<file path="src/rtl/cordic_arbiter.sv">
`default_nettype none
// ============================================================================
// Module      : cordic_arbiter
// Description : Round-robin arbiter/sequencer sharing one iterative CORDIC
//               core between two angle requesters, with a done watchdog.
// Revision    : 1.0 - initial release
// ============================================================================
module cordic_arbiter #(
    parameter int               WIDTH   = 8,
    parameter logic [WIDTH-1:0] X_INIT  = WIDTH'(8'h4B),
    parameter int               TIMEOUT = 32
) (
    input  logic             clk_i,
    input  logic             rst_i,
    input  logic             req0_valid_i,
    input  logic [WIDTH-1:0] req0_z_i,
    output logic             req0_ready_o,
    input  logic             req1_valid_i,
    input  logic [WIDTH-1:0] req1_z_i,
    output logic             req1_ready_o,
    output logic             cordic_strobe_o,
    output logic [WIDTH-1:0] cordic_x_o,
    output logic [WIDTH-1:0] cordic_y_o,
    output logic [WIDTH-1:0] cordic_z_o,
    input  logic [WIDTH-1:0] cordic_x_i,
    input  logic [WIDTH-1:0] cordic_y_i,
    input  logic             cordic_done_i,
    output logic             rsp_valid_o,
    output logic             rsp_id_o,
    output logic [WIDTH-1:0] rsp_x_o,
    output logic [WIDTH-1:0] rsp_y_o,
    output logic             rsp_timeout_o,
    output logic             busy_o
);

    localparam int               c_CNT_W   = (TIMEOUT > 2) ? $clog2(TIMEOUT) : 1;
    localparam logic [c_CNT_W-1:0] c_CNT_MAX = c_CNT_W'(TIMEOUT - 1);

    localparam logic [1:0] c_IDLE  = 2'd0;
    localparam logic [1:0] c_ISSUE = 2'd1;
    localparam logic [1:0] c_WAIT  = 2'd2;
    localparam logic [1:0] c_RESP  = 2'd3;

    logic [1:0]         r_state;
    logic [1:0]         w_state_nxt;
    logic               r_ptr;
    logic [c_CNT_W-1:0] r_cnt;
    logic [WIDTH-1:0]   r_z;
    logic               r_id;
    logic [WIDTH-1:0]   r_rsp_x;
    logic [WIDTH-1:0]   r_rsp_y;
    logic               r_rsp_timeout;
    logic               w_grant0;
    logic               w_grant1;
    logic               w_hs;
    logic               w_last;

    // A lone valid requester always wins; the pointer only breaks ties.
    assign w_grant0 = req0_valid_i & (~req1_valid_i | ~r_ptr);
    assign w_grant1 = req1_valid_i & (~req0_valid_i | r_ptr);

    assign req0_ready_o = (r_state == c_IDLE) & w_grant0;
    assign req1_ready_o = (r_state == c_IDLE) & w_grant1;
    assign w_hs         = req0_ready_o | req1_ready_o;
    assign w_last       = (r_cnt == c_CNT_MAX);

    assign cordic_strobe_o = (r_state == c_ISSUE);
    assign cordic_x_o      = X_INIT;
    assign cordic_y_o      = '0;
    assign cordic_z_o      = r_z;
    assign rsp_valid_o     = (r_state == c_RESP);
    assign rsp_id_o        = r_id;
    assign rsp_x_o         = r_rsp_x;
    assign rsp_y_o         = r_rsp_y;
    assign rsp_timeout_o   = r_rsp_timeout;
    assign busy_o          = (r_state != c_IDLE);

    always_comb begin
        w_state_nxt = r_state;
        case (r_state)
            c_IDLE:  if (w_hs) w_state_nxt = c_ISSUE;
            c_ISSUE: w_state_nxt = c_WAIT;
            c_WAIT:  if (cordic_done_i || w_last) w_state_nxt = c_RESP;
            c_RESP:  w_state_nxt = c_IDLE;
            default: w_state_nxt = c_IDLE;
        endcase
    end

    always_ff @(posedge clk_i) begin
        if (!rst_i) begin
            r_state       <= c_IDLE;
            r_ptr         <= 1'b0;
            r_cnt         <= '0;
            r_z           <= '0;
            r_id          <= 1'b0;
            r_rsp_x       <= '0;
            r_rsp_y       <= '0;
            r_rsp_timeout <= 1'b0;
        end else begin
            r_state <= w_state_nxt;
            case (r_state)
                c_IDLE: begin
                    if (w_hs) begin
                        r_z  <= w_grant1 ? req1_z_i : req0_z_i;
                        r_id <= w_grant1;
                    end
                end
                c_ISSUE: r_cnt <= '0;
                c_WAIT: begin
                    // Done takes precedence over an expiring watchdog.
                    if (cordic_done_i) begin
                        r_rsp_x       <= cordic_x_i;
                        r_rsp_y       <= cordic_y_i;
                        r_rsp_timeout <= 1'b0;
                    end else if (w_last) begin
                        r_rsp_x       <= '0;
                        r_rsp_y       <= '0;
                        r_rsp_timeout <= 1'b1;
                    end else begin
                        r_cnt <= r_cnt + c_CNT_W'(1);
                    end
                end
                c_RESP:  r_ptr <= ~r_id;
                default: ;
            endcase
        end
    end

endmodule
`default_nettype wire
</file>
<file path="config.mk">
export PLATFORM = ihp-sg13g2
export DESIGN_NAME = cordic_arbiter
export DESIGN_NICKNAME = d
export VERILOG_FILES = /design/src/rtl/cordic_arbiter.sv
export SDC_FILE = /design/constraint.sdc
export NUM_CORES = 1
export LEC_CHECK = 0
export BUFFER_PORTS_ARGS = -buffer_cell sg13g2_buf_4
export CELL_PAD_IN_SITES_DETAIL_PLACEMENT = 1
export CELL_PAD_IN_SITES_GLOBAL_PLACEMENT = 1
export CORE_MARGIN = 25
export CORE_UTILIZATION = 33
export CTS_BUF_LIST = sg13g2_buf_16
export DETAILED_ROUTE_END_ITERATION = 6
export HOLD_SLACK_MARGIN = 0.15
export PLACE_DENSITY = 0.75
export SLEW_MARGIN = 10
export SYNTH_ARGS = -nofsm -noshare
export SYNTH_HDL_FRONTEND = slang
export SYNTH_SLANG_ARGS = --single-unit
export TNS_END_PERCENT = 100
</file>
<file path="constraint.sdc">
create_clock -name clk_i -period 0.9 [get_ports clk_i]
set_input_delay 0.18 -clock clk_i [delete_from_list [all_inputs] [get_ports clk_i]]
set_output_delay 0.18 -clock clk_i [all_outputs]
set_load 0.05 [all_outputs]
</file>
==> flow_metrics.tcl, run 1 <==
set metrics [dict create \
    place.gp.congestion 0.538 \
    cts_hold_buf 0 \
    final.setup_skew_ps 2.79 \
    dr_total_vias 1711 \
    wirelength_um 8480 \
    start_kind "register" \
    critPathKind "register to output port" \
    final_layout_size_suffix_gt1_frac 0.325 \
    clkTransAtPathRegs_ps 20 \
    layout_setup_ws_ps -50.9 \
    r2r-end "cordic_z_o[3]" \
    grt_overflow 0 \
    ys_seq_area_frac 0.518 \
    p_sw_frac 0.211 \
    worst_r2r_path_depth 6 \
    leakagePower_nw 269 \
    grt_max_degree 9 \
    violations "negative setup slack" \
    power_frac_clock 0.404 \
    arrival_ps 770 \
    fmax_mhz 1050 \
    final_area_mm2 0.00509 \
    cts.htree.levels 3 \
    fin_setup_tns_ps -79.0 \
    drc 0 \
    outcome "finished with violations" \
    holdPathEnd "rsp_y_o[1]" \
    min_path_cells 3 \
    synth_flop_cell "dfrbpq_1" \
    fanout_violations 0 \
    cts_tree "built" \
    hold_slack_ps 182 \
    rsz0062_at_grt "yes" \
    maxCapViolCount 0 \
    antenna_found_initial 0 \
    die_area_mm2 0.0221 \
    initial_core_util 0.347 \
    drt_pass1_iterations 4 \
    grtUsageTotal 0.0522 \
    root_buffer "buf_16" \
    setup_viol 3 \
    rrSetupSlack_ps -10 \
    area_growth_pct 58.6 \
    dp_hpwl_um 6870 \
    taps 0 \
    synth_mux_area_frac 0.00565 \
    layout.nets 374 \
    antenna_cells 0 \
    synth_top_cell_area_share 0.518 \
    coreArea_mm2 0.00925 \
    postRouteAntennaNets 0 \
    io_pins 84 \
    finalCriticalPeriod_ps 951 \
    clockBufferDepth 2 \
    worstPathMaxFanout 3 \
    synth_comb_area_leader "simple AND/OR/NAND/NOR gates" \
    rows 25 \
    synth_area_leaders "dfrbpq_1, a21oi_1, o21ai_1" \
    post-route-util 0.551 \
    min-delay-start "cordic_y_i[1]" \
    synth_xor_area_frac 0 \
    yosysWarningCount 1 \
    synth_cell_types 26 \
    synthCells 208 \
    p_seq_frac 0.441 \
    clock_sinks 34 \
    first_global_vias 1788 \
    avgSynthCellArea_um2 15.4 \
    report.final.slew_viol_count 0 \
    synth_area_leader_cell "dfrbpq_1" \
    hold_class "input port to register" \
    rr_startpoint "r_state[1]" \
    p_int_w 0.00396 \
    yosysMostFrequentCell "dfrbpq_1" \
    relSlewSlack 0.927 \
    grt_pass1_wl_um 12200 \
    die_h_um 149 \
    viasPerCell 5.00 \
    synth-compound-area-share 0.177 \
    final-hold-violation-count 0 \
    pwr_density_cell_mw_per_mm2 984 \
    worstMarginPinSlew_ps 184 \
    switching_power_w 0.00106 \
    numCtsBuffers 9 \
    period_share 1.06 \
    port_buffers 67 \
    synth_seq_cells 34 \
    ys_top_cells_by_count "dfrbpq_1, a21oi_1, o21ai_1" \
    clock_latency_ps 160 \
    wl_per_cell_um 24.8 \
    die_w_um 149 \
    synthesis.area_mm2 0.00321 \
    synth-simple-area-share 0.181 \
    drtIter0Drc 51 \
    p_comb_frac 0.154 \
    end_kind "output port" \
    vdd_drop_max_uv 11400 \
    required_ps 720 \
    place_area_mm2 0.00448 \
]
-- layout by cell type, fill, tap and decap left out, types with 11 or more instances in the layout --
| master | n |
|---|---|
| buf_4 | 64 |
| tiehi | 38 |
| tielo | 12 |
| inv_1 | 19 |
| o21ai_1 | 27 |
| buf_2 | 11 |
| nand2_1 | 20 |
| nand3_1 | 18 |
| buf_1 | 16 |
| dfrbpq_1 | 29 |
| a21oi_1 | 29 |
-- power by group through the flow --
stage | logic, W | registers, W | clock network (W)
after CTS | 0.000751 | 0.00221 | 0.00206
after global placement | 0.000716 | 0.00222 | 0
after floorplan | 0.000326 | 0.00234 | 0
after global routing | 0.000832 | 0.00222 | 0.00214
after detailed placement | 0.000722 | 0.00222 | 0
final | 0.000774 | 0.00221 | 0.00203
-- logic make-up (layout without fill, tap and decap cells) --
group / count (synthesis) / in the layout
other cells: 2 / 50
simple gates: 67 / 67
flops: 34 / 34
buf+inv: 43 / 129
mux: 1 / 1
compound gates: 61 / 61
-- per-stage QoR --
step / setup slack (ps) / cells / power, W
final: -50.9 / 342 / 0.00501
after global routing: -108 / 342 / 0.00519
after CTS: -59.9 / 336 / 0.00503
after detailed placement: -22.3 / 320 / 0.00295
after global placement: 10.2 / 320 / 0.00294
after floorplan: -33.9 / 256 / 0.00267
-- final cells by class --
cell class              instances  area, um^2
repair buffers                 99        1330
inverters                      14        79.8
multi-input cells             129        1200
tie cells                      50         363
fillers                       643        4160
clock inverters                 7        38.1
flip-flops and latches         34        1670
clock buffers                   9         408
-- flip-flops by register name, summed over array words and instances (netlist names) --
| name | flops |
|---|---|
| r_ptr | 1 |
| r_cnt | 5 |
| cordic_z_o | 8 |
| rsp_x_o | 8 |
| rsp_y_o | 8 |
| rsp_timeout_o | 1 |
| rsp_id_o | 1 |
| r_state | 2 |
-- routing by layer --
layer / GRT usage / up-vias / part of all wire / routed length, um
Metal1: - / 926 / - / -
Metal4: 0 / 0 / 0.017 / 144
Metal3: 0.0822 / 27 / 0.45 / 3790
Metal2: 0.132 / 758 / 0.54 / 4540
Metal5: 0 / - / 0 / 0
-- how the worst max path moves through the flow --
stage / cells past startpoint / startpoint / endpoint / slack (ps)
3_5_place_dp: 5 / r_state[1] / rsp_y_o[2] / -20
2_1_floorplan: 7 / r_state[1] / rsp_x_o[0] / -30
4_1_cts: 5 / r_state[1] / req0_ready_o / -60
5_1_grt: 5 / r_state[1] / req1_ready_o / -110
6_report: 5 / r_state[1] / req1_ready_o / -50
3_3_place_gp: 6 / r_state[1] / cordic_z_o[5] / 10
-- what timing repair did --
action	CTS	global route
setup buffers	0	6
resized for setup	12	15
endpoints found under the setup margin	13	36
pin swaps	1	9
-- critical path, cell delays in order (launching register included) --
cell      delay (ps)
dfrbpq_2         180
buf_2             70
nor2_2            70
buf_2            100
and2_2           100
buf_8             80
Note: power is estimated with default switching activity, not from simulation.
==> inputs of run 2 (changes only) <==
SETUP_SLACK_MARGIN = 0.02   (was default)
==> run 2 against run 1 <==
Compared with the run above: the flow still finishes with violations (negative setup slack); combinational power is 12% higher; die area stayed put; highest routed layer unchanged; clock-buffer cell count stayed put; power is 1.7% higher; utilization is 2.2 points higher; final cell count is 3.5% higher; clock power hardly changed; via count is 1.8% higher; sequential share of layout area is 1.3 points lower.
==> flow_metrics.tcl, run 2 (same netlist as run 1, synthesis figures left out) <==
set metrics [dict create \
    initial_core_util 0.347 \
    io_pins 84 \
    drt_pass1_iterations 4 \
    die_area_mm2 0.0221 \
    relSlewSlack 0.939 \
    first_global_vias 1920 \
    report.final.slew_viol_count 0 \
    violations "negative setup slack" \
    final-hold-violation-count 0 \
    drc 0 \
    dr_total_vias 1742 \
    place_area_mm2 0.00457 \
    slowest_delay_ps 190 \
    clock_latency_ps 160 \
    postRouteAntennaNets 0 \
    port_buffers 67 \
    coreArea_mm2 0.00925 \
    rsz0062_at_grt "yes" \
    rr_startpoint "r_state[0]" \
    maxCapViolCount 0 \
    crit_start "r_state[0]" \
    hold_class "input port to register" \
    slowest_stage "dfrbpq_2" \
    die_w_um 149 \
    clock_sinks 34 \
    final_area_mm2 0.00530 \
    grt_overflow 0 \
    cts_tree "built" \
    critPathKind "register to output port" \
    area_growth_pct 64.9 \
    wl_metal3_um 3730 \
    wl_metal4_um 86 \
    fmax_mhz 1060 \
    arrival_ps 760 \
    place_ws_ps -4.36 \
    period_share 1.04 \
    dp_hpwl_um 7100 \
    final.setup_skew_ps 2.19 \
    critPathCapture "req0_ready_o" \
    r2r-end "rsp_y_o[4]" \
    required_ps 720 \
    layout.nets 387 \
    root_buffer "buf_16" \
    clockBufferDepth 2 \
    layout_setup_ws_ps -39.8 \
    fanout_violations 0 \
    clkTransAtPathRegs_ps 20 \
    numCtsBuffers 9 \
    layout_common_cells "buf_4, tiehi, dfrbpq_1" \
    wl_metal2_um 5110 \
    drtIter0Drc 132 \
    rrSetupSlack_ps -30 \
    final_common_cell "buf_4" \
    worstMarginPinSlew_ps 153 \
    wirelength_um 8930 \
    finalCriticalPeriod_ps 940 \
    grt_max_degree 9 \
    fin_total_pwr_w 0.00509 \
    cp_cell_sequence "nor2_2, buf_8, nand2_2, a21oi_2, buf_8" \
    grt_pass1_wl_um 13400 \
    final_layout_size_suffix_gt1_frac 0.328 \
    crit_top_cell "buf_8" \
    pwr_density_cell_mw_per_mm2 962 \
    antenna_found_initial 0 \
    rows 25 \
    end_kind "output port" \
    die_h_um 149 \
    viasPerCell 4.92 \
    taps 0 \
    min-delay-start "cordic_x_i[3]" \
    antenna_cells 0 \
    setup_viol 6 \
    cts.htree.levels 3 \
    place_inst 323 \
    final_cells 354 \
    vdd_drop_max_uv 8920 \
    worstPathMaxFanout 4 \
    grtUsageTotal 0.0560 \
    worst_r2r_path_depth 6 \
    wl_per_cell_um 25.2 \
    hold_slack_ps 189 \
    outcome "finished with violations" \
    leakagePower_nw 258 \
    place.gp.congestion 0.525 \
    start_kind "register" \
]
-- run 2: changes by cell type in the layout (fill, tap and decap cells not counted), moves of 2 or more --
cell | before | now
buf_2 | 11 | 7
nor2b_2 | 1 | 3
nor2b_1 | 3 | 1
buf_4 | 64 | 62
buf_1 | 16 | 28
buf_8 | 8 | 15
-- run 2: through the flow --
step / TNS (ps) / util
3_3_place_gp: 0 / 0.494
6_report: -106 / 0.573
3_5_place_dp: -4.36 / 0.494
5_1_grt: -1780 / 0.573
2_1_floorplan: -339 / -
4_1_cts: -138 / 0.559
-- run 2: worst max-delay path, delay by kind of cell (launching register included) --
family,cells,cell delay [ps]
flops,1,190
compound gates,1,80
buf+inv,2,190
simple gates,2,140
-- run 2: power by group --
group	internal, W	total (W)	switching (W)
Clock	0.00147	0.00201	0.000543
Combinational	0.000377	0.000870	0.000493
Sequential	0.00217	0.00221	0.0000379
-- run 2: worst min-delay path by stage --
stage                          to  slack [ps]  depth (start not counted)
floorplan                r_cnt[4]         270                          2
CTS                    rsp_x_o[2]         180                          3
global route           rsp_x_o[2]         180                          3
finish                 rsp_x_o[3]         190                          3
global placement    rsp_timeout_o         290                          2
detailed placement  rsp_timeout_o         290                          2
-- run 2: repair_timing --
item	CTS	global route
resized for setup	14	18
setup buffers	14	5
pin swaps	7	10
hold buffers	0	0
setup endpoints to repair	21	37
-- run 2: cell type report --
cell class | instances | area [um^2]
Clock inverter | 6 | 32.7
Multi-Input combinational cell | 129 | 1220
Clock buffer | 9 | 408
Tie cell | 50 | 363
Sequential cell | 34 | 1670
Fill cell | 629 | 3960
Timing Repair Buffer | 112 | 1520
Inverter | 14 | 79.8
-- run 2: per-layer routing --
metal	track usage	share of wire	vias up
Metal1	-	-	955
Metal2	0.149	0.57	777
Metal3	0.0832	0.42	10
Metal4	0	0.0096	0
Metal5	0	0	-
==> inputs of run 3 (changes only) <==
BUFFER_PORTS_ARGS = -buffer_cell sg13g2_buf_2   (was -buffer_cell sg13g2_buf_4)
==> run 3 against run 2 <==
Compared with the run above: critical path type unchanged; the flow still finishes with violations (negative setup slack); sequential share of layout area up 1.6 points; critical endpoint is now req1_ready_o; combinational power down 6.8%; clock skew about the same; sequential power about the same; flip-flop and latch count unchanged; largest power group unchanged; highest routed layer unchanged.
==> flow_metrics.tcl, run 3 (same netlist as run 1, synthesis figures left out) <==
set metrics [dict create \
    outcome "finished with violations" \
    violations "negative setup slack" \
    clkTransAtPathRegs_ps 20 \
    wl_per_cell_um 23.9 \
    rsz0062_at_grt "yes" \
    start_kind "register" \
    seq_area_mm2 0.00167 \
    hold_slack_ps 193 \
    clockBufferDepth 2 \
    clock_latency_ps 160 \
    grt_pass1_wl_um 12400 \
    place_inst 328 \
    setup_viol 12 \
    worst_r2r_path_depth 6 \
    drt_pass1_iterations 4 \
    rrSetupSlack_ps -30 \
    numCtsBuffers 9 \
    grt_max_degree 9 \
    period_share 1.05 \
    final_cells 360 \
    report.final.slew_viol_count 0 \
    finalCriticalPeriod_ps 941 \
    dr_total_vias 1719 \
    viasPerCell 4.78 \
    coreArea_mm2 0.00925 \
    fillerInstances 652 \
    layout_common_cells "buf_2, tiehi, dfrbpq_1, buf_1" \
    fin_setup_tns_ps -227 \
    drtIter0Drc 85 \
    postRouteAntennaNets 0 \
    final_layout_size_suffix_gt1_frac 0.336 \
    cts.htree.levels 3 \
    port_buffers 67 \
    vdd_drop_max_uv 7380 \
    rr_startpoint "r_state[1]" \
    worstMarginPinSlew_ps 191 \
    die_h_um 149 \
    root_buffer "buf_16" \
    required_ps 720 \
    hold_class "input port to register" \
    holdPathEnd "rsp_y_o[3]" \
    post-route-util 0.545 \
    wirelength_um 8600 \
    clock_sinks 34 \
    worstPathMaxFanout 4 \
    layout.nets 392 \
    critPathKind "register to output port" \
    taps 0 \
    final-hold-violation-count 0 \
    relSlewSlack 0.924 \
    fin_total_pwr_w 0.00504 \
    die_area_mm2 0.0221 \
    arrival_ps 760 \
    min-delay-start "cordic_y_i[3]" \
    initial_core_util 0.347 \
    io_pins 84 \
    dp_hpwl_um 6810 \
    antenna_cells 0 \
    end_kind "output port" \
    min_path_cells 3 \
    maxCapViolCount 0 \
    grtUsageTotal 0.0516 \
    r2r-end "cordic_z_o[2]" \
    final_common_cell "buf_2" \
    fmax_mhz 1060 \
    pwr_density_cell_mw_per_mm2 999 \
    multi_input_area_mm2 0.00122 \
    area_growth_pct 57.0 \
    antenna_found_initial 0 \
    drc 0 \
    cts_tree "built" \
    place.gp.congestion 0.529 \
    grt_overflow 0 \
    rows 25 \
    final.setup_skew_ps 2.00 \
    die_w_um 149 \
    layout_setup_ws_ps -41.0 \
    fanout_violations 0 \
    leakagePower_nw 265 \
    first_global_vias 1811 \
]
## run 3: worst max path at each step
stage | cells past startpoint | slack, ps | endpoint | start
floorplan | 7 | -30 | rsp_x_o[0] | r_state[1]
detailed placement | 5 | -20 | rsp_x_o[6] | r_cnt[2]
global placement | 5 | 6 | r_cnt[3] | r_cnt[2]
CTS | 4 | -30 | req1_ready_o | r_state[0]
global route | 6 | -90 | cordic_z_o[7] | r_state[1]
finish | 4 | -40 | req1_ready_o | r_state[1]
## run 3: cell type report
class                   instances  area share
flip-flops and latches         34       0.332
repair buffers                117       0.248
multi-input cells             129       0.243
clock buffers                   9      0.0809
tie cells                      50      0.0719
inverters                      14      0.0169
clock inverters                 7     0.00755
## run 3: power by group
| part | total [W] | switching [W] | internal [W] |
|---|---|---|---|
| Combinational | 0.000811 | 0.000491 | 0.000320 |
| Sequential | 0.00221 | 0.0000359 | 0.00217 |
| Clock | 0.00202 | 0.000546 | 0.00147 |
| Total | 0.00504 | 0.00107 | 0.00397 |
## run 3: worst max-delay path, stage by stage (launching register included)
cell,delay (ps)
dfrbpq_2,200
nor2_2,100
buf_2,110
and2_2,110
buf_8,80
## run 3: stage by stage
step	setup slack, ps	instance area (um^2)
final	-41.0	5040
after floorplan	-33.9	3590
after CTS	-33.8	4830
after global routing	-93.5	5040
after detailed placement	-16.4	4230
after global placement	5.93	4230
## run 3: timing repair
item | 4_1_cts | 5_1_grt
pin swaps | 5 | 20
gates resized for setup | 20 | 24
setup buffers | 7 | 11
endpoints found under the setup margin | 24 | 36
hold endpoints to repair | 0 | 0
hold buffers | 0 | 0
## run 3: metal layers
layer / vias up / wire length, um / global-route usage
Metal1: 965 / - / -
Metal2: 739 / 4790 / 0.130
Metal5: - / 0 / 0
Metal3: 15 / 3740 / 0.0819
Metal4: 0 / 70 / 0
